--- src/rtl/riscv_ctrl_pkg.sv ---
// Shared definitions for the multi-cycle RV32I control unit.
// Contents: FSM state encoding, base opcode constants, immediate-format
// select codes, write-back select codes, and the decoded-control record
// passed from ctrl_decode to multi_cycle_ctrl.
package riscv_ctrl_pkg;

  typedef enum logic [2:0] {
    ST_IDLE,
    ST_FETCH,
    ST_DECODE,
    ST_EXEC,
    ST_MEM,
    ST_WB,
    ST_ERR
  } state_t;

  localparam logic [6:0] OPC_LUI    = 7'b0110111;
  localparam logic [6:0] OPC_AUIPC  = 7'b0010111;
  localparam logic [6:0] OPC_JAL    = 7'b1101111;
  localparam logic [6:0] OPC_JALR   = 7'b1100111;
  localparam logic [6:0] OPC_BRANCH = 7'b1100011;
  localparam logic [6:0] OPC_LOAD   = 7'b0000011;
  localparam logic [6:0] OPC_STORE  = 7'b0100011;
  localparam logic [6:0] OPC_OP_IMM = 7'b0010011;
  localparam logic [6:0] OPC_OP     = 7'b0110011;

  typedef enum logic [2:0] {
    IMM_I     = 3'd0,
    IMM_SHAMT = 3'd2,
    IMM_S     = 3'd3,
    IMM_B     = 3'd4,
    IMM_J     = 3'd5,
    IMM_U     = 3'd6
  } imm_sel_t;

  typedef enum logic [1:0] {
    WB_ALU = 2'd0,
    WB_MEM = 2'd1,
    WB_PC4 = 2'd2
  } wb_sel_t;

  typedef struct packed {
    logic     legal;
    logic     is_load;
    logic     is_store;
    logic     is_branch;
    logic     is_jump;
    imm_sel_t imm_sel;
    logic     alu_a_sel;
    logic     alu_b_sel;
    wb_sel_t  wb_sel;
  } ctrl_t;

endpackage

--- src/rtl/multi_cycle_ctrl_decode.sv ---
// ctrl_decode: combinational opcode-to-control decode.
// Ports:
//   opcode [6:0] in  - instr[6:0]
//   funct3 [2:0] in  - instr[14:12], distinguishes OP-IMM shifts
//   ctrl         out - decoded control record (ctrl_t)
// Operand selects: alu_a_sel=1 (PC) for PC-relative ops (BRANCH target,
// JAL, AUIPC); alu_b_sel=1 (immediate) for every format carrying one.
module ctrl_decode
  import riscv_ctrl_pkg::*;
(
  input  logic [6:0] opcode,
  input  logic [2:0] funct3,
  output ctrl_t      ctrl
);

  always_comb begin
    ctrl       = '0;
    ctrl.legal = 1'b1;
    case (opcode)
      OPC_OP_IMM: begin
        ctrl.imm_sel   = (funct3 == 3'b001 || funct3 == 3'b101) ? IMM_SHAMT : IMM_I;
        ctrl.alu_b_sel = 1'b1;
      end
      OPC_OP: ;
      OPC_LOAD: begin
        ctrl.is_load   = 1'b1;
        ctrl.alu_b_sel = 1'b1;
        ctrl.wb_sel    = WB_MEM;
      end
      OPC_STORE: begin
        ctrl.is_store  = 1'b1;
        ctrl.imm_sel   = IMM_S;
        ctrl.alu_b_sel = 1'b1;
      end
      OPC_BRANCH: begin
        ctrl.is_branch = 1'b1;
        ctrl.imm_sel   = IMM_B;
        ctrl.alu_a_sel = 1'b1;
        ctrl.alu_b_sel = 1'b1;
      end
      OPC_JAL: begin
        ctrl.is_jump   = 1'b1;
        ctrl.imm_sel   = IMM_J;
        ctrl.alu_a_sel = 1'b1;
        ctrl.alu_b_sel = 1'b1;
        ctrl.wb_sel    = WB_PC4;
      end
      OPC_JALR: begin
        ctrl.is_jump   = 1'b1;
        ctrl.alu_b_sel = 1'b1;
        ctrl.wb_sel    = WB_PC4;
      end
      OPC_LUI: begin
        ctrl.imm_sel   = IMM_U;
        ctrl.alu_b_sel = 1'b1;
      end
      OPC_AUIPC: begin
        ctrl.imm_sel   = IMM_U;
        ctrl.alu_a_sel = 1'b1;
        ctrl.alu_b_sel = 1'b1;
      end
      default: ctrl.legal = 1'b0;
    endcase
  end

endmodule

--- src/rtl/multi_cycle_ctrl.sv ---
// multi_cycle_ctrl: multi-cycle RV32I control FSM with memory timeout.
// Ports:
//   clk, rst (sync, active-high)
//   instr[31:0], br_taken, mem_ready                      - inputs
//   mem_req, mem_we, pc_we, ir_we, reg_we                 - strobes
//   imm_sel[2:0], alu_a_sel, alu_b_sel, wb_sel[1:0], pc_sel - datapath selects
//   err                                                   - sticky error flag
// Parameter TIMEOUT (1..255): request cycles without mem_ready before ERR.
// Build option MULTI_CYCLE_CTRL_ILLEGAL_TRAP_EN: unrecognised opcodes trap
// to ERR; otherwise they execute as a NOP (no reg_we, PC+4).
// Strobes are decoded from the current state plus inputs, so ir_we, the
// branch pc_we/pc_sel and the store pc_we land in the same cycle as the
// mem_ready/br_taken that qualifies them. Only state, counter and err are flops.
module multi_cycle_ctrl
  import riscv_ctrl_pkg::*;
#(
  parameter int unsigned TIMEOUT = 255
) (
  input  logic        clk,
  input  logic        rst,
  input  logic [31:0] instr,
  input  logic        br_taken,
  input  logic        mem_ready,
  output logic        mem_req,
  output logic        mem_we,
  output logic        pc_we,
  output logic        ir_we,
  output logic        reg_we,
  output logic [2:0]  imm_sel,
  output logic        alu_a_sel,
  output logic        alu_b_sel,
  output logic [1:0]  wb_sel,
  output logic        pc_sel,
  output logic        err
);

  localparam logic [7:0] CNT_LAST = 8'(TIMEOUT - 1);

  state_t     state_q, state_d;
  logic [7:0] cnt_q, cnt_d;
  logic       err_q, err_d;
  ctrl_t      ctrl;
  logic       timeout_hit;
  logic       rd_nz;
  logic       unused_instr;

  ctrl_decode u_decode (
    .opcode (instr[6:0]),
    .funct3 (instr[14:12]),
    .ctrl   (ctrl)
  );

  assign rd_nz        = (instr[11:7] != '0);
  assign unused_instr = ^instr[31:15];
  // mem_ready in the final counted cycle wins over the timeout.
  assign timeout_hit  = (cnt_q == CNT_LAST) && !mem_ready;
  assign err          = err_q;

  always_comb begin
    state_d   = state_q;
    cnt_d     = '0;
    err_d     = err_q;
    mem_req   = 1'b0;
    mem_we    = 1'b0;
    pc_we     = 1'b0;
    ir_we     = 1'b0;
    reg_we    = 1'b0;
    imm_sel   = '0;
    alu_a_sel = 1'b0;
    alu_b_sel = 1'b0;
    wb_sel    = '0;
    pc_sel    = 1'b0;
    case (state_q)
      ST_IDLE: state_d = ST_FETCH;
      ST_FETCH: begin
        mem_req = 1'b1;
        if (mem_ready) begin
          ir_we   = 1'b1;
          state_d = ST_DECODE;
        end else if (timeout_hit) begin
          state_d = ST_ERR;
          err_d   = 1'b1;
        end else begin
          cnt_d = cnt_q + 8'd1;
        end
      end
      ST_DECODE: begin
        imm_sel = ctrl.imm_sel;
        state_d = ST_EXEC;
`ifdef MULTI_CYCLE_CTRL_ILLEGAL_TRAP_EN
        if (!ctrl.legal) begin
          state_d = ST_ERR;
          err_d   = 1'b1;
        end
`endif
      end
      ST_EXEC: begin
        imm_sel   = ctrl.imm_sel;
        alu_a_sel = ctrl.alu_a_sel;
        alu_b_sel = ctrl.alu_b_sel;
        if (ctrl.is_load || ctrl.is_store) begin
          state_d = ST_MEM;
        end else if (ctrl.is_branch) begin
          pc_we   = 1'b1;
          pc_sel  = br_taken;
          state_d = ST_FETCH;
        end else begin
          state_d = ST_WB;
        end
      end
      ST_MEM: begin
        mem_req = 1'b1;
        mem_we  = ctrl.is_store;
        if (mem_ready) begin
          if (ctrl.is_store) begin
            pc_we   = 1'b1;
            state_d = ST_FETCH;
          end else begin
            state_d = ST_WB;
          end
        end else if (timeout_hit) begin
          state_d = ST_ERR;
          err_d   = 1'b1;
        end else begin
          cnt_d = cnt_q + 8'd1;
        end
      end
      ST_WB: begin
        reg_we  = rd_nz && ctrl.legal;
        pc_we   = 1'b1;
        wb_sel  = ctrl.wb_sel;
        pc_sel  = ctrl.is_jump;
        state_d = ST_FETCH;
      end
      ST_ERR: ;
      default: state_d = ST_IDLE;
    endcase
  end

  always_ff @(posedge clk) begin
    if (rst) begin
      state_q <= ST_IDLE;
      cnt_q   <= '0;
      err_q   <= 1'b0;
    end else begin
      state_q <= state_d;
      cnt_q   <= cnt_d;
      err_q   <= err_d;
    end
  end

endmodule

--- config.mk ---
export PLATFORM = ihp-sg13g2
export DESIGN_NAME = multi_cycle_ctrl
export DESIGN_NICKNAME = d
export VERILOG_FILES = /design/src/rtl/riscv_ctrl_pkg.sv /design/src/rtl/multi_cycle_ctrl_decode.sv /design/src/rtl/multi_cycle_ctrl.sv
export SDC_FILE = /design/constraint.sdc
export NUM_CORES = 1
export LEC_CHECK = 0
export BUFFER_PORTS_ARGS = -buffer_cell sg13g2_buf_2
export CORE_AREA = 25 25 88 91
export DETAILED_ROUTE_END_ITERATION = 7
export DIE_AREA = 0 0 113 116
export GPL_ROUTABILITY_DRIVEN = 0
export PLACE_DENSITY = 0.74
export SYNTH_ARGS = -nofsm -noshare
export SYNTH_HDL_FRONTEND = slang
export SYNTH_SLANG_ARGS = --single-unit
--- constraint.sdc ---
create_clock -name clk -period 1.7 [get_ports clk]
set_input_delay 0.425 -clock clk [delete_from_list [all_inputs] [get_ports clk]]
set_output_delay 0.425 -clock clk [all_outputs]
set_load 0.02 [all_outputs]
--- ihp-sg13g2_excerpts/config.mk ---
# Some lines of ihp-sg13g2/config.mk
# A value set with ?= is a default, which the design's own settings replace.
export DONT_USE_CELLS += \
sg13g2_lgcp_1 \
sg13g2_sighold \
sg13g2_slgcp_1 \
sg13g2_dfrbp_2
export IO_PLACER_V ?= Metal2
export IO_PLACER_H ?= Metal3
export MIN_ROUTING_LAYER    ?= Metal2
export MAX_ROUTING_LAYER    ?= Metal5
--- ihp-sg13g2_excerpts/tech.lef ---
# Some lines of ihp-sg13g2/lef/sg13g2_tech.lef
LAYER Metal2
  TYPE ROUTING ;
  DIRECTION VERTICAL ;
  PITCH 0.48 ;
  WIDTH 0.20 ;
END Metal2
LAYER Metal3
  TYPE ROUTING ;
  DIRECTION HORIZONTAL ;
  PITCH 0.42 ;
  WIDTH 0.20 ;
END Metal3
LAYER Metal4
  TYPE ROUTING ;
  DIRECTION VERTICAL ;
  PITCH 0.48 ;
  WIDTH 0.20 ;
END Metal4
LAYER Metal5
  TYPE ROUTING ;
  DIRECTION HORIZONTAL ;
  PITCH 0.42 ;
  WIDTH 0.20 ;
END Metal5
# Some lines of ihp-sg13g2/lef/sg13g2_stdcell.lef
SITE CoreSite
  CLASS CORE ;
  SIZE 0.48 BY 3.78 ;
END CoreSite
--- ihp-sg13g2_excerpts/setRC.tcl ---
# Some lines of ihp-sg13g2/setRC.tcl
# Resistance in kohm and capacitance in pF, per um of wire. Final timing uses extracted values instead.
set_layer_rc -layer Metal2 -resistance 2.53519E-03 -capacitance 1.69121E-04
set_layer_rc -layer Metal3 -resistance 1.54329E-03 -capacitance 1.82832E-04
set_layer_rc -layer Metal4 -resistance 6.31424E-04 -capacitance 1.66454E-04
set_layer_rc -layer Metal5 -resistance 6.84051E-04 -capacitance 8.57431E-05
set_wire_rc -signal -resistance 2.07259E-03 -capacitance 1.73072E-04
set_wire_rc -clock -resistance 2.48603E-03 -capacitance 1.44812E-04
--- ihp-sg13g2_excerpts/cells.lib ---
/* An excerpt, not the whole library; the values are those that the flow read. It holds, for a
   selection of cell families, the type with the most instances after synthesis (run 1). It also
   covers part of the worst setup path after layout (run 1). Delay tables are given for some arcs of
   that path. Everything else is left out. */
/* ihp-sg13g2/lib/sg13g2_stdcell_typ_1p20V_25C.lib */
library (sg13g2_stdcell_typ_1p20V_25C) {
  delay_model : table_lookup;
  capacitive_load_unit (1,pf);
  leakage_power_unit : "1pW";
  time_unit : "1ns";
  voltage_unit : "1V";
  input_threshold_pct_fall : 50;
  input_threshold_pct_rise : 50;
  nom_temperature : 25;
  nom_voltage : 1.2;
  output_threshold_pct_fall : 50;
  output_threshold_pct_rise : 50;
  slew_lower_threshold_pct_fall : 20;
  slew_lower_threshold_pct_rise : 20;
  slew_upper_threshold_pct_fall : 80;
  slew_upper_threshold_pct_rise : 80;
  operating_conditions (sg13g2_stdcell_typ_1p20V_25C) {
    process : 1;
    temperature : 25;
    voltage : 1.2;
  }
  lu_table_template (TIMING_DELAY_7x7ds1) {
    variable_1 : input_net_transition;
    variable_2 : total_output_net_capacitance;
  }
  cell (sg13g2_a21oi_1) {
    area : 9.072;
    pin (Y) {
      direction : "output";
      function : "!((A1*A2)+B1)";
      max_capacitance : 0.3;
      timing () {
        related_pin : "A2";
        timing_sense : negative_unate;
        timing_type : combinational;
        cell_fall (TIMING_DELAY_7x7ds1) {
          index_1 ("0.0186, 0.0966, 0.174, 0.3294, 0.6408, 1.263, 2.5074");
          index_2 ("0.001, 0.0234, 0.039, 0.0648, 0.108, 0.18, 0.3");
          values ( \
            "0.0437264, 0.138243, 0.202253, 0.307777, 0.484323, 0.777835, 1.26719", \
            "0.0725252, 0.175583, 0.240124, 0.345771, 0.522307, 0.816419, 1.30523", \
            "0.0914559, 0.207923, 0.275062, 0.381905, 0.558629, 0.85247, 1.34211", \
            "0.117786, 0.261257, 0.336195, 0.449849, 0.629933, 0.924408, 1.41415", \
            "0.153592, 0.344823, 0.436272, 0.566693, 0.762833, 1.06775, 1.55973", \
            "0.200996, 0.46861, 0.587389, 0.752247, 0.983912, 1.32493, 1.84301", \
            "0.265774, 0.637842, 0.805929, 1.027, 1.32473, 1.73945, 2.33171" \
          );
        }
      }
    }
    pin (A1) {
      direction : "input";
      capacitance : 0.00301392;
    }
    pin (A2) {
      direction : "input";
      capacitance : 0.00304949;
    }
    pin (B1) {
      direction : "input";
      capacitance : 0.00287829;
    }
  }
  cell (sg13g2_buf_2) {
    area : 9.072;
    pin (X) {
      direction : "output";
      function : "A";
      max_capacitance : 0.6;
      timing () {
        related_pin : "A";
        timing_sense : positive_unate;
        timing_type : combinational;
        cell_fall (TIMING_DELAY_7x7ds1) {
          index_1 ("0.0186, 0.0966, 0.174, 0.3294, 0.6408, 1.263, 2.5074");
          index_2 ("0.001, 0.0468, 0.078, 0.1296, 0.216, 0.36, 0.6");
          values ( \
            "0.0610477, 0.122568, 0.157706, 0.215185, 0.311077, 0.470558, 0.736255", \
            "0.0973287, 0.160149, 0.195372, 0.252816, 0.348678, 0.508213, 0.773823", \
            "0.121182, 0.185907, 0.221283, 0.278717, 0.374545, 0.533945, 0.799671", \
            "0.154834, 0.224317, 0.259635, 0.317004, 0.4127, 0.572011, 0.837483", \
            "0.200369, 0.278554, 0.314848, 0.371552, 0.466412, 0.625818, 0.890958", \
            "0.25536, 0.348347, 0.386094, 0.442896, 0.537948, 0.696205, 0.961124", \
            "0.323575, 0.436744, 0.478766, 0.539276, 0.635419, 0.794093, 1.05872" \
          );
        }
      }
    }
    pin (A) {
      direction : "input";
      capacitance : 0.00261926;
    }
  }
  cell (sg13g2_dfrbpq_1) {
    area : 48.9888;
    cell_leakage_power : 510.516;
    pin (Q) {
      direction : "output";
      function : "IQ";
      max_capacitance : 0.3;
    }
    pin (CLK) {
      direction : "input";
      capacitance : 0.00276968;
    }
    pin (D) {
      direction : "input";
      capacitance : 0.00141962;
    }
    pin (RESET_B) {
      direction : "input";
      capacitance : 0.00508666;
    }
    ff (IQ,IQN) {
      clear : "RESET_B'";
      clocked_on : "CLK";
      next_state : "D";
    }
  }
  cell (sg13g2_nand2_1) {
    area : 7.2576;
    cell_leakage_power : 81.2456;
    pin (Y) {
      direction : "output";
      function : "!(A*B)";
      max_capacitance : 0.3;
    }
    pin (A) {
      direction : "input";
      capacitance : 0.00288593;
    }
    pin (B) {
      direction : "input";
      capacitance : 0.00297812;
    }
  }
  cell (sg13g2_nor2_1) {
    area : 7.2576;
    cell_leakage_power : 82.9235;
    pin (Y) {
      direction : "output";
      function : "!(A+B)";
      max_capacitance : 0.3;
      timing () {
        related_pin : "A";
        timing_sense : negative_unate;
        timing_type : combinational;
        cell_rise (TIMING_DELAY_7x7ds1) {
          index_1 ("0.0186, 0.0966, 0.174, 0.3294, 0.6408, 1.263, 2.5074");
          index_2 ("0.001, 0.0234, 0.039, 0.0648, 0.108, 0.18, 0.3");
          values ( \
            "0.0419479, 0.172917, 0.262696, 0.410879, 0.65908, 1.07259, 1.76256", \
            "0.0656106, 0.20404, 0.294121, 0.442904, 0.691418, 1.10509, 1.79543", \
            "0.078468, 0.231196, 0.322426, 0.471306, 0.720053, 1.13415, 1.82326", \
            "0.0942048, 0.278964, 0.376611, 0.528871, 0.778382, 1.19248, 1.88214", \
            "0.113173, 0.354733, 0.468592, 0.635964, 0.89528, 1.31255, 2.0027", \
            "0.138483, 0.462657, 0.607311, 0.806095, 1.09842, 1.54006, 2.23976", \
            "0.171975, 0.607649, 0.801928, 1.06065, 1.41535, 1.92632, 2.68189" \
          );
        }
      }
    }
    pin (A) {
      direction : "input";
      capacitance : 0.00304068;
    }
    pin (B) {
      direction : "input";
      capacitance : 0.00291906;
    }
  }
}
; ---- Word level (Yosys, flattened, before mapping)
; Cells that the tools add are included.
; Widths: inputs -> output; s select.
[totals]
ff_bits = 12
input_bits = 36
out_inout_bits = 14
[op_classes]
n_addsub = 1
eq_ne = 18
n_mux = 34
bitwise_logic = 2
n_reduce_logical = 17
[op_table]
columns = op, count
row1 = $eq 7x6->1 const B, 3
row2 = $eq 7x7->1 const B, 3
row3 = $mux 3, 7
row4 = $mux 1, 20
row5 = $pmux 3 s6, 1
row6 = $pmux 3 s5, 1
row7 = $eq 7x5->1 const B, 2
row8 = $eq 3x3->1 const B, 4
row9 = $reduce_or 2->1, 5
row10 = $reduce_or 9->1, 1
row11 = $add 8x1->8 const B, 1
row12 = $eq 8x8->1 const B, 1
row13 = $reduce_or 8->1, 1
row14 = $eq 7x2->1 const B, 1
row15 = $eq 3x1->1 const B, 2
row16 = $eq 3x2->1 const B, 2
row17 = $reduce_bool 5->1, 1
row18 = $mux 2, 2
row19 = $pmux 2 s2, 1
row20 = $reduce_or 4->1, 1
row21 = $logic_not 3->1, 1
row22 = $pmux 1 s3, 1
row23 = $reduce_and 3->1, 1
row24 = $reduce_or 3->1, 1
row25 = 5 further kinds, 8

; ---- Logic depth before layout (Yosys ltp)
; Gate-level depths: netlist (run 1).
[logic_depth]
ltp_word = 5
depth_mapped = 6

; ---- By module
; From an unflattened synthesis (run 1), not the netlist that was laid out.
[hier_totals]
hier_cells = 142
area_unflattened_um2 = 1852.3
[by_module_without_submodules]
columns = module, n_inst, cells_each, area_each_um2
row1 = multi_cycle_ctrl, 1, 99, 1400.6
row2 = ctrl_decode, 1, 43, 451.7

; ---- Worst setup path after synthesis (run 1)
; No wires, ideal clock.
[synth_timing]
path_kind = input port to output port
start = input instr[0]
end = output wb_sel[0]
arrival_ns = 1.059
slack_ns = 0.216
cell_stages = 4
cell_sequence = and2_1 -> buf_2 -> nand3b_1 -> nor4_1
[synth_via]
elab_chain_len = 4
[synth_lines]
columns = element, line
row1 = start: declaration, multi_cycle_ctrl.sv:21  ; input logic [31:0] instr,
row2 = $eq 7x7->1, multi_cycle_ctrl_decode.sv:19  ; case (opcode)
row3 = $reduce_or 2->1 (no line), n/a
row4 = $pmux 2 s2 *, multi_cycle_ctrl_decode.sv:19
row5 = $mux 2 *, multi_cycle_ctrl.sv:73  ; case (state_q)
row6 = end: declaration, multi_cycle_ctrl.sv:32  ; output logic [1:0] wb_sel,
; Every way passes the cells marked *; elsewhere a longest branch is shown, timed or not.

; ---- Worst setup path in the final report (run 1)
[layout_timing]
start = input instr[5]
end = output imm_sel[1]
[layout_via]
elab_chain_len = 4
[layout_lines]
columns = element, line
row1 = $eq 7x6->1 or $eq 7x5->1 (tied branches), multi_cycle_ctrl_decode.sv:19
row2 = $reduce_or 2->1 (no line), n/a
row3 = $pmux 3 s5 *, multi_cycle_ctrl_decode.sv:19
row4 = $mux 3 *, multi_cycle_ctrl.sv:73
row5 = end: declaration, multi_cycle_ctrl.sv:29  ; output logic [2:0] imm_sel,
; Marked as above.

; ---- Cells and area after synthesis (run 1), for the excerpt's cell types
[synth_cells_by_type]
columns = cell, count, total_area_um2
row1 = nor2_1, 16, 116.1
row2 = nand2_1, 14, 101.6
row3 = dfrbpq_1, 12, 587.9
row4 = a21oi_1, 10, 90.7
row5 = buf_2, 3, 27.2
row6 = other types (26), 72, 778.3
row7 = total, 127, 1701.8

; ---- Worst setup path after layout (run 1), arc by arc
; Loads are pin plus wire capacitance. Wire resistance can move a delay away from a plain table lookup.
[layout_path_start]
path_kind = input port to output port
port_arrival_ns = 0.4250
[layout_arcs]
columns = cell, arc, edge_in_out, input_wire_delay_ns, in_slew_ns, fanout, load_cap_pF, arc_delay_ns, t_out_ns
row1 = buf_2, A to X, fall to fall, 0.0000, 0.0001, 3, 0.0124, 0.0677, 0.4927
row2 = buf_1, A to X, fall to fall, 0.0001, 0.0306, 4, 0.0178, 0.0992, 0.5920
row3 = nor2_1, A to Y, fall to rise, 0.0002, 0.0633, 1, 0.0046, 0.0769, 0.6691
row4 = a21oi_1, A2 to Y, rise to fall, 0.0000, 0.0582, 1, 0.0037, 0.0704, 0.7395
row5 = mux2_1, A1 to X, fall to fall, 0.0000, 0.0453, 1, 0.0055, 0.1229, 0.8624
row6 = nor4_1, C to Y, fall to rise, 0.0000, 0.0414, 1, 0.0056, 0.1592, 1.0217
row7 = buf_2, A to X, rise to rise, 0.0001, 0.1541, 1, 0.0243, 0.1481, 1.1699
[layout_capture]
arrival_ns = 1.1702
t_required_ns = 1.2750
slack_ns = 0.1048

==> results.cfg, run 1 <==
[floorplan]
core.rowCount = 17
placeableCoreArea_um2 = 4010
boundaryPins = 50
die-area_um2 = 13100
start_util = 0.424
floorplan.die.width_um = 113
tapcell.inserted = 0
fp.dieH_um = 116

[grt]
grt_first_pass_wirelength_um = 5820
grt_use_total = 0.0400
first_global_vias = 915
largest_net_degree_at_the_start_of_global_routing = 9
grt-ovfl-total = 0
antenna_found_initial = 0

[worst_setup_path]
cp_data_arrival_time_ns = 1.17
cpPeakStageDelay_ns = 0.16
worst_r2r_startpoint = state_q[0]
crit_path_max_fanout = 4
crit_family = buffers and inverters
path_cells = buf_2, buf_1, nor2_1, a21oi_1, mux2_1, nor4_1, buf_2
critical-path-top-cell-by-count = buf_2
timing.critical_path.required_ns = 1.27
critical_path_class = in2out
end_kind = output port
timing.critical_path.buf_inv = 3
start_kind = primary input
critical-path-slowest-cell = nor4_1
setup.worst_path.start = instr[5]

[status]
status = finished clean

[route]
drtIter0Drc = 67
dr_wl_metal4_um = 170
vias = 980
ant_nets = 0
drc = 0
dr_wl_metal3_um = 1300
route.layer.metal2.wl_um = 2270
post_drt_via_cell_ratio = 5.76
detail_route.first_pass.iterations = 4
detail_route.wirelength_um = 3740
routedWlPerCell_um = 22.0

[sta]
min_period_ns = 1.60
rsz0062_at_grt = no
max-slew-margin-rel = 0.916
finalSetupTns_ns = 0
fanout_violations = 0
timing_max_transition_violations_final = 0
fmaxAchievable_ghz = 0.627
finClkSkew_ns = 0.00153
timing.final.setup_violations = 0
slew_of_the_pin_with_the_lowest_slew_margin_ns = 0.210
timing.final.hold_violations = 0
timing.final.crit_share = 0.938

[final_layout]
final_nets = 208
final_layout_size_suffix_gt1_frac = 0.218
layout.cells.most_common = buf_2
flow.area_growth_from_synthesis_pct = 19.3
fin_util = 0.506
layout.cells.most_common_list = buf_2 (34), nor2_1 (16), nand2_1 (14)
antenna_cells = 0

[logic_synthesis]
synth_warnings = 1
synthesis.area_per_instance_um2 = 13.4
netlist_area_um2 = 1700
synth_sequential_area_ratio = 0.345
synth-seq-cells = 12
synth_cells = 127
ys_types = 31

[power]
static_leakage_power_nw = 126
peakVddDrop_mv = 1.76
power.density_nw_per_um2 = 271

[cts]
post_cts.repair.setup_buffers = 0
cts_buffer_count = 3
cts-root-buf = buf_2
max-clock-path-buffers = 2
cts_tree = done
post_cts.resized_instances = 0
clkSlewWorstSetupHoldPaths_ns = 0.06
insertion_delay_of_the_later_clocked_pin_in_the_worst_skew_pair_ns = 0.16
holdBufCountCts = 0
cts.sink_count = 12
cts_htree_levels = 1

[placed_design]
placement.io_buffers = 31
post-dp-hpwl_um = 3170

[min_path]
worstHoldPathType = reg2reg
hold_start = err

[job]
maxCapViolations = 0
sequential cells by signal, summed over array words and instances, names as in the netlist:
register and count:
cnt_q 8, err 1, state_q 3
routing by layer:
metal	share of wire	global-route usage	vias to the layer above
Metal1	-	-	522
Metal2	0.61	0.116	415
Metal3	0.35	0.0501	43
Metal4	0.045	0.00105	0
Metal5	0	0	-
where the power goes:
group          switching [mW]  internal [mW]  total [mW]
clock network          0.0521         0.0352      0.0875
logic                  0.0449         0.0299      0.0748
registers             0.00317          0.385       0.388
path summary, 6_finish.rpt:
| kind | end | slack [ns] | depth (start not counted) |
|---|---|---|---|
| worst min register to register | err | 0.29 | 2 |
| worst max register to register | cnt_q[7] | 0.60 | 5 |
| worst max-delay path | imm_sel[1] | 0.10 | 7 |
| worst min-delay path | err | 0.29 | 2 |
tightest hold or removal path: cells and delay by family (launching register included):
family | cells | cell delay (ns)
AOI/OAI and AO/OA | 1 | 0.04
DFF | 1 | 0.19
and+or+nand+nor | 1 | 0.03
per-stage QoR:
stage	worst slack (ns)	area, µm²	hold WS [ns]	power (mW)	std cells
after floorplan	0.216	1780	0.261	0.445	138
after global placement	0.136	2000	0.271	0.467	167
after detailed placement	0.114	2000	0.276	0.469	167
after CTS	0.113	2030	0.294	0.555	170
after global routing	0.0271	2030	0.313	0.576	170
final	0.105	2030	0.291	0.550	170
cell usage after synthesis:
master    instances  share of area
nor2_1           16          0.068
nand2_1          14          0.060
dfrbpq_1         12           0.35
nand3_1          11          0.059
a21oi_1          10          0.053
inv_1             6          0.019
o21ai_1           6          0.032
xor2_1            6          0.051
and2_1            5          0.027
nor3_1            5          0.027
nor4_1            4          0.026
a22oi_1           3          0.019
buf_2             3          0.016
nand2b_1          3          0.016
nand4_1           3          0.019
and4_1            2          0.017
buf_8             2          0.028
or4_1             2          0.017
xnor2_1           2          0.017
a21o_1            1         0.0075
and3_1            1         0.0075
buf_1             1         0.0043
buf_4             1         0.0085
mux2_1            1          0.011
nand3b_1          1         0.0075
nor2_2            1         0.0064
nor2b_1           1         0.0053
nor2b_2           1         0.0075
nor3_2            1         0.0096
or2_1             1         0.0053
tiehi             1         0.0043
layout make-up:
class | count | area [µm²]
fill | 260 | 1980
multi-input combinational | 101 | 978
sequential | 12 | 588
timing repair buffer | 36 | 318
tie | 12 | 87.1
inverter | 6 | 32.7
clock buffer | 3 | 27.2
kinds of logic (layout without fill, tap and decap cells):
| logic type | count (synthesis) | count (layout) | share of synthesized area |
|---|---|---|---|
| buffers and inverters | 13 | 45 | 0.0757 |
| and+or+nand+nor | 72 | 72 | 0.384 |
| other | 1 | 12 | 0.00426 |
| AOI/OAI and AO/OA | 20 | 20 | 0.112 |
| xor gates and xnor gates | 8 | 8 | 0.0682 |
| muxes | 1 | 1 | 0.0107 |
| DFF | 12 | 12 | 0.345 |
(Power assumes the default switching activity.)
==> inputs of run 2 (changes only) <==
--- a/config.mk
+++ b/config.mk
@@ -5,12 +5,13 @@
 export SDC_FILE = /design/constraint.sdc
 export NUM_CORES = 1
 export LEC_CHECK = 0
+export ABC_AREA = 1
 export BUFFER_PORTS_ARGS = -buffer_cell sg13g2_buf_2
 export CORE_AREA = 25 25 88 91
 export DETAILED_ROUTE_END_ITERATION = 7
 export DIE_AREA = 0 0 113 116
 export GPL_ROUTABILITY_DRIVEN = 0
-export PLACE_DENSITY = 0.74
+export PLACE_DENSITY = 0.73
 export SYNTH_ARGS = -nofsm -noshare
 export SYNTH_HDL_FRONTEND = slang
 export SYNTH_SLANG_ARGS = --single-unit
==> results.cfg, run 2 <==
[sta]
timing.final.crit_share = 0.928
timing.final.setup_violations = 0
slew_of_the_pin_with_the_lowest_slew_margin_ns = 0.191
postLayoutSetupSlackWorst_ns = 0.122
fmaxAchievable_ghz = 0.634
fin_hold_ws_ns = 0.304
max-slew-margin-rel = 0.924
finClkSkew_ns = 0.00311
fanout_violations = 0
rsz0062_at_grt = no
timing_max_transition_violations_final = 0
min_period_ns = 1.58
finalSetupTns_ns = 0
timing.final.hold_violations = 0

[final_layout]
antenna_cells = 0
largest_register_ffs = 8
flow.area_growth_from_synthesis_pct = 24.3
fin_cells = 185
final_nets = 223
layout.cells.most_common_list = buf_2 (34), nor2_1 (27), nand2_1 (21)
final_layout_size_suffix_gt1_frac = 0.281
max_flop_register = cnt_q
postLayoutCellArea_um2 = 2060
layout.cells.most_common = buf_2

[worst_setup_path]
worst_r2r_startpoint = state_q[0]
setup.worst_path.start = instr[3]
register_to_register_path_setup_slack_ns = 0.64
end_kind = output port
cp_data_arrival_time_ns = 1.15
timing.critical_path.required_ns = 1.27
start_kind = primary input
setup.worst_path.end = imm_sel[1]
r2r_cells = 8
critical_path_class = in2out
crit_path_max_fanout = 6
regToRegEndpoint = cnt_q[3]

[grt]
first_global_vias = 957
grt_use_total = 0.0364
grt-ovfl-total = 0
antenna_found_initial = 0
grt_first_pass_wirelength_um = 5490
largest_net_degree_at_the_start_of_global_routing = 9

[cts]
cts_tree = done
max-clock-path-buffers = 2
clkSlewWorstSetupHoldPaths_ns = 0.07
post_cts.repair.setup_buffers = 0
post_cts.resized_instances = 0
cts_buffer_count = 3
cts.sink_count = 12
insertion_delay_of_the_later_clocked_pin_in_the_worst_skew_pair_ns = 0.17
holdBufCountCts = 0
cts-root-buf = buf_2
cts_htree_levels = 1

[logic_synthesis]
synth_top_cell_area_share = 0.355
ys_types = 25
synth_warnings = 1
netlist_area_um2 = 1660
post_synth_xor_area_fraction = 0.0263
muxShareOfSynthArea = 0
synth_area_leaders = dfrbpq_1 (35%), nor2_1 (12%), nand2_1 (9.2%)
synth-simple-area-share = 0.436
synth_comb_area_leader = simple AND/OR/NAND/NOR gates
ys_flop_type = dfrbpq_1
ys_top_cells_by_count = nor2_1 (27), nand2_1 (21), inv_1 (17), a21oi_1 (13), dfrbpq_1 (12)
synthesis.area_per_instance_um2 = 12.0
synth_cells = 138
synth.most_common_cell = nor2_1
synth-seq-cells = 12
synth_top_cell_by_area = dfrbpq_1
synth_sequential_area_ratio = 0.355
synth_compound_gate_area_share = 0.0767

[min_path]
worstHoldPathType = reg2reg

[route]
ant_nets = 0
drtIter0Drc = 29
post_drt_via_cell_ratio = 5.04
detail_route.first_pass.iterations = 4
routedWlPerCell_um = 18.5
vias = 933
drc = 0
detail_route.wirelength_um = 3430

[floorplan]
start_util = 0.413
tapcell.inserted = 0
die-area_um2 = 13100
boundaryPins = 50
placeableCoreArea_um2 = 4010
floorplan.die.width_um = 113
core.rowCount = 17
fp.dieH_um = 116

[placed_design]
place_inst = 181
placement.io_buffers = 31
preCtsSetupSlack_ns = 0.0847
post_dp_cell_area_um2 = 2020
post-dp-hpwl_um = 3020

[job]
maxCapViolations = 0

[power]
static_leakage_power_nw = 126
peakVddDrop_mv = 4.03
power.density_nw_per_um2 = 267

[status]
status = finished clean
==> run 2: cell types whose count changed in the layout (fill, tap and decap cells not counted), sizes merged, moves of 3 or more <==
cell,change
and2,-3
inv,+17
nor4,-3
nor2,+12
a21oi,+3
xor2,-5
a22oi,-3
o21ai,-5
nand2,+11
==> run 2: worst min-delay path by stage <==
| stage | from | to | slack (ns) | cells after the start |
|---|---|---|---|---|
| final | cnt_q[0] | cnt_q[0] | 0.30 | 1 |
| after global routing | cnt_q[0] | cnt_q[0] | 0.32 | 1 |
| after CTS | cnt_q[0] | cnt_q[0] | 0.30 | 1 |
| after detailed placement | cnt_q[0] | cnt_q[0] | 0.28 | 1 |
| after global placement | cnt_q[0] | cnt_q[0] | 0.28 | 1 |
| after floorplan | cnt_q[0] | cnt_q[0] | 0.26 | 1 |
==> run 2: layer usage <==
layer   vias to the layer above  routed length, µm  global-route usage
Metal1                      523                  -                   -
Metal2                      397               1880              0.0928
Metal3                       13               1500              0.0563
Metal4                        0                 43                   0
Metal5                        -                  0                   0
==> run 2: cell type report <==
class,count,area [µm²]
clock buffer,3,27.2
fill,263,1950
inverter,23,154
multi-input combinational,101,893
sequential,12,588
tie,12,87.1
timing repair buffer,34,310
==> run 2: power breakdown <==
group | internal, mW | total [mW] | switching (mW)
Clock | 0.0354 | 0.0918 | 0.0563
Combinational | 0.0264 | 0.0671 | 0.0407
Sequential | 0.386 | 0.390 | 0.00420
==> run 2: critical path, cell delays in order <==
cell and delay [ns]:
buf_2 0.08, inv_4 0.03, nand2_2 0.05, nor2_2 0.10, nand3_1 0.12, buf_4 0.10, nand2_1 0.03, nor2_1 0.05
nor2_1 0.06, buf_2 0.11
==> run 2: through the flow <==
step | util | total power, mW
2_1_floorplan | - | 0.437
3_3_place_gp | 0.503 | 0.463
3_5_place_dp | 0.503 | 0.464
4_1_cts | 0.510 | 0.551
5_1_grt | 0.514 | 0.570
6_report | 0.514 | 0.549
==> run 2: logic make-up (layout without fill, tap and decap cells) <==
logic type	count (synthesis)	after routing
buffers and inverters	24	60
other	1	12
AOI/OAI and AO/OA	14	14
DFF	12	12
xor gates and xnor gates	3	3
and+or+nand+nor	84	84
==> inputs of run 3 (changes only) <==
==> constraint.sdc (replaced) <==
create_clock -name clk -period 1.7 [get_ports clk]
set_input_delay 0.085 -clock clk [delete_from_list [all_inputs] [get_ports clk]]
set_output_delay 0.085 -clock clk [all_outputs]
set_load 0.02 [all_outputs]
==> results.cfg, run 3 (synthesis results as in run 2) <==
[route]
routedWlPerCell_um = 18.8
detail_route.first_pass.iterations = 4
ant_nets = 0
drc = 0
vias = 958
post_drt_via_cell_ratio = 5.26
detail_route.wirelength_um = 3430
drtIter0Drc = 48

[placed_design]
post_dp_cell_area_um2 = 2000
post-dp-hpwl_um = 2980
place_inst = 179
preCtsSetupSlack_ns = 0.525
placement.io_buffers = 31

[sta]
postLayoutSetupSlackWorst_ns = 0.513
rsz0062_at_grt = no
fin_hold_ws_ns = 0.0490
slew_of_the_pin_with_the_lowest_slew_margin_ns = 0.369
max-slew-margin-rel = 0.853
fanout_violations = 0
timing.final.setup_violations = 0
finClkSkew_ns = 0.00613
timing_max_transition_violations_final = 0
timing.final.crit_share = 0.698
min_period_ns = 1.19
timing.final.hold_violations = 0
finalSetupTns_ns = 0
fmaxAchievable_ghz = 0.843

[final_layout]
final_nets = 220
final-seq-area_um2 = 588
multiInputGateArea_um2 = 893
fin_cells = 182
final_layout_size_suffix_gt1_frac = 0.280
layout.cells.most_common_list = buf_2 (34), nor2_1 (27), nand2_1 (21)
largest_register_ffs = 8
postLayoutCellArea_um2 = 2030
max_flop_register = cnt_q
num-fill-cells = 265
fin_util = 0.506
flow.area_growth_from_synthesis_pct = 22.6
layout.cells.most_common = buf_2
antenna_cells = 0

[floorplan]
start_util = 0.413
fp.dieH_um = 116
tapcell.inserted = 0
die-area_um2 = 13100
placeableCoreArea_um2 = 4010
boundaryPins = 50
floorplan.die.width_um = 113
core.rowCount = 17

[worst_setup_path]
register_to_register_path_setup_slack_ns = 0.51
critical-path-slowest-cell = nand3_1
r2r_cells = 7
timing.critical_path.required_ns = 1.72
path_cells = inv_4, nand3_1, nand2_2, nand2_2, inv_1, nand3_1, nor3_2
crit_path_max_fanout = 8
start_kind = flop
critical_path_class = reg2reg
end_kind = flop
cpPeakStageDelay_ns = 0.30
cp_data_arrival_time_ns = 1.21

[cts]
cts_buffer_count = 3
holdBufCountCts = 0
max-clock-path-buffers = 2
insertion_delay_of_the_later_clocked_pin_in_the_worst_skew_pair_ns = 0.17
post_cts.resized_instances = 0
cts_htree_levels = 1
clkSlewWorstSetupHoldPaths_ns = 0.07
cts.sink_count = 12
cts-root-buf = buf_2
post_cts.repair.setup_buffers = 0
cts_tree = done

[grt]
grt_first_pass_wirelength_um = 5410
largest_net_degree_at_the_start_of_global_routing = 9
antenna_found_initial = 0
grt-ovfl-total = 0
first_global_vias = 972
grt_use_total = 0.0357

[power]
peakVddDrop_mv = 1.65
design_power_total_uw = 548
power.density_nw_per_um2 = 270
static_leakage_power_nw = 127

[job]
maxCapViolations = 0

[status]
status = finished clean

[min_path]
min_path_cells = 2
worstHoldPathType = in2reg
-- run 3: worst paths after layout --
kind | startpoint | to
hold / removal | rst | state_q[1]
setup / recovery | state_q[0] | cnt_q[3]
setup reg to reg | state_q[0] | cnt_q[3]
hold reg to reg | cnt_q[0] | cnt_q[0]
-- run 3: worst max-delay path, delay by kind of cell, from the launching register on --
family        cells  cell delay (ns)
simple gates      5             0.72
flops             1             0.23
buf+inv           2             0.08
-- run 3: final cells by class --
class / instances / area share
multi-input combinational: 101 / 0.440
tie: 12 / 0.0429
timing repair buffer: 31 / 0.139
sequential: 12 / 0.290
inverter: 23 / 0.0760
clock buffer: 3 / 0.0134
-- run 3: metal layers --
layer,vias to the layer above,track usage,routed length [µm]
Metal1,517,-,-
Metal2,423,0.0914,1820
Metal3,18,0.0549,1540
Metal4,0,0,69
Metal5,-,0,0
-- run 3: report_power, final --
| group | switching [mW] | total [mW] | internal, mW |
|---|---|---|---|
| Clock | 0.0561 | 0.0916 | 0.0354 |
| Combinational | 0.0402 | 0.0662 | 0.0259 |
| Sequential | 0.00435 | 0.390 | 0.386 |
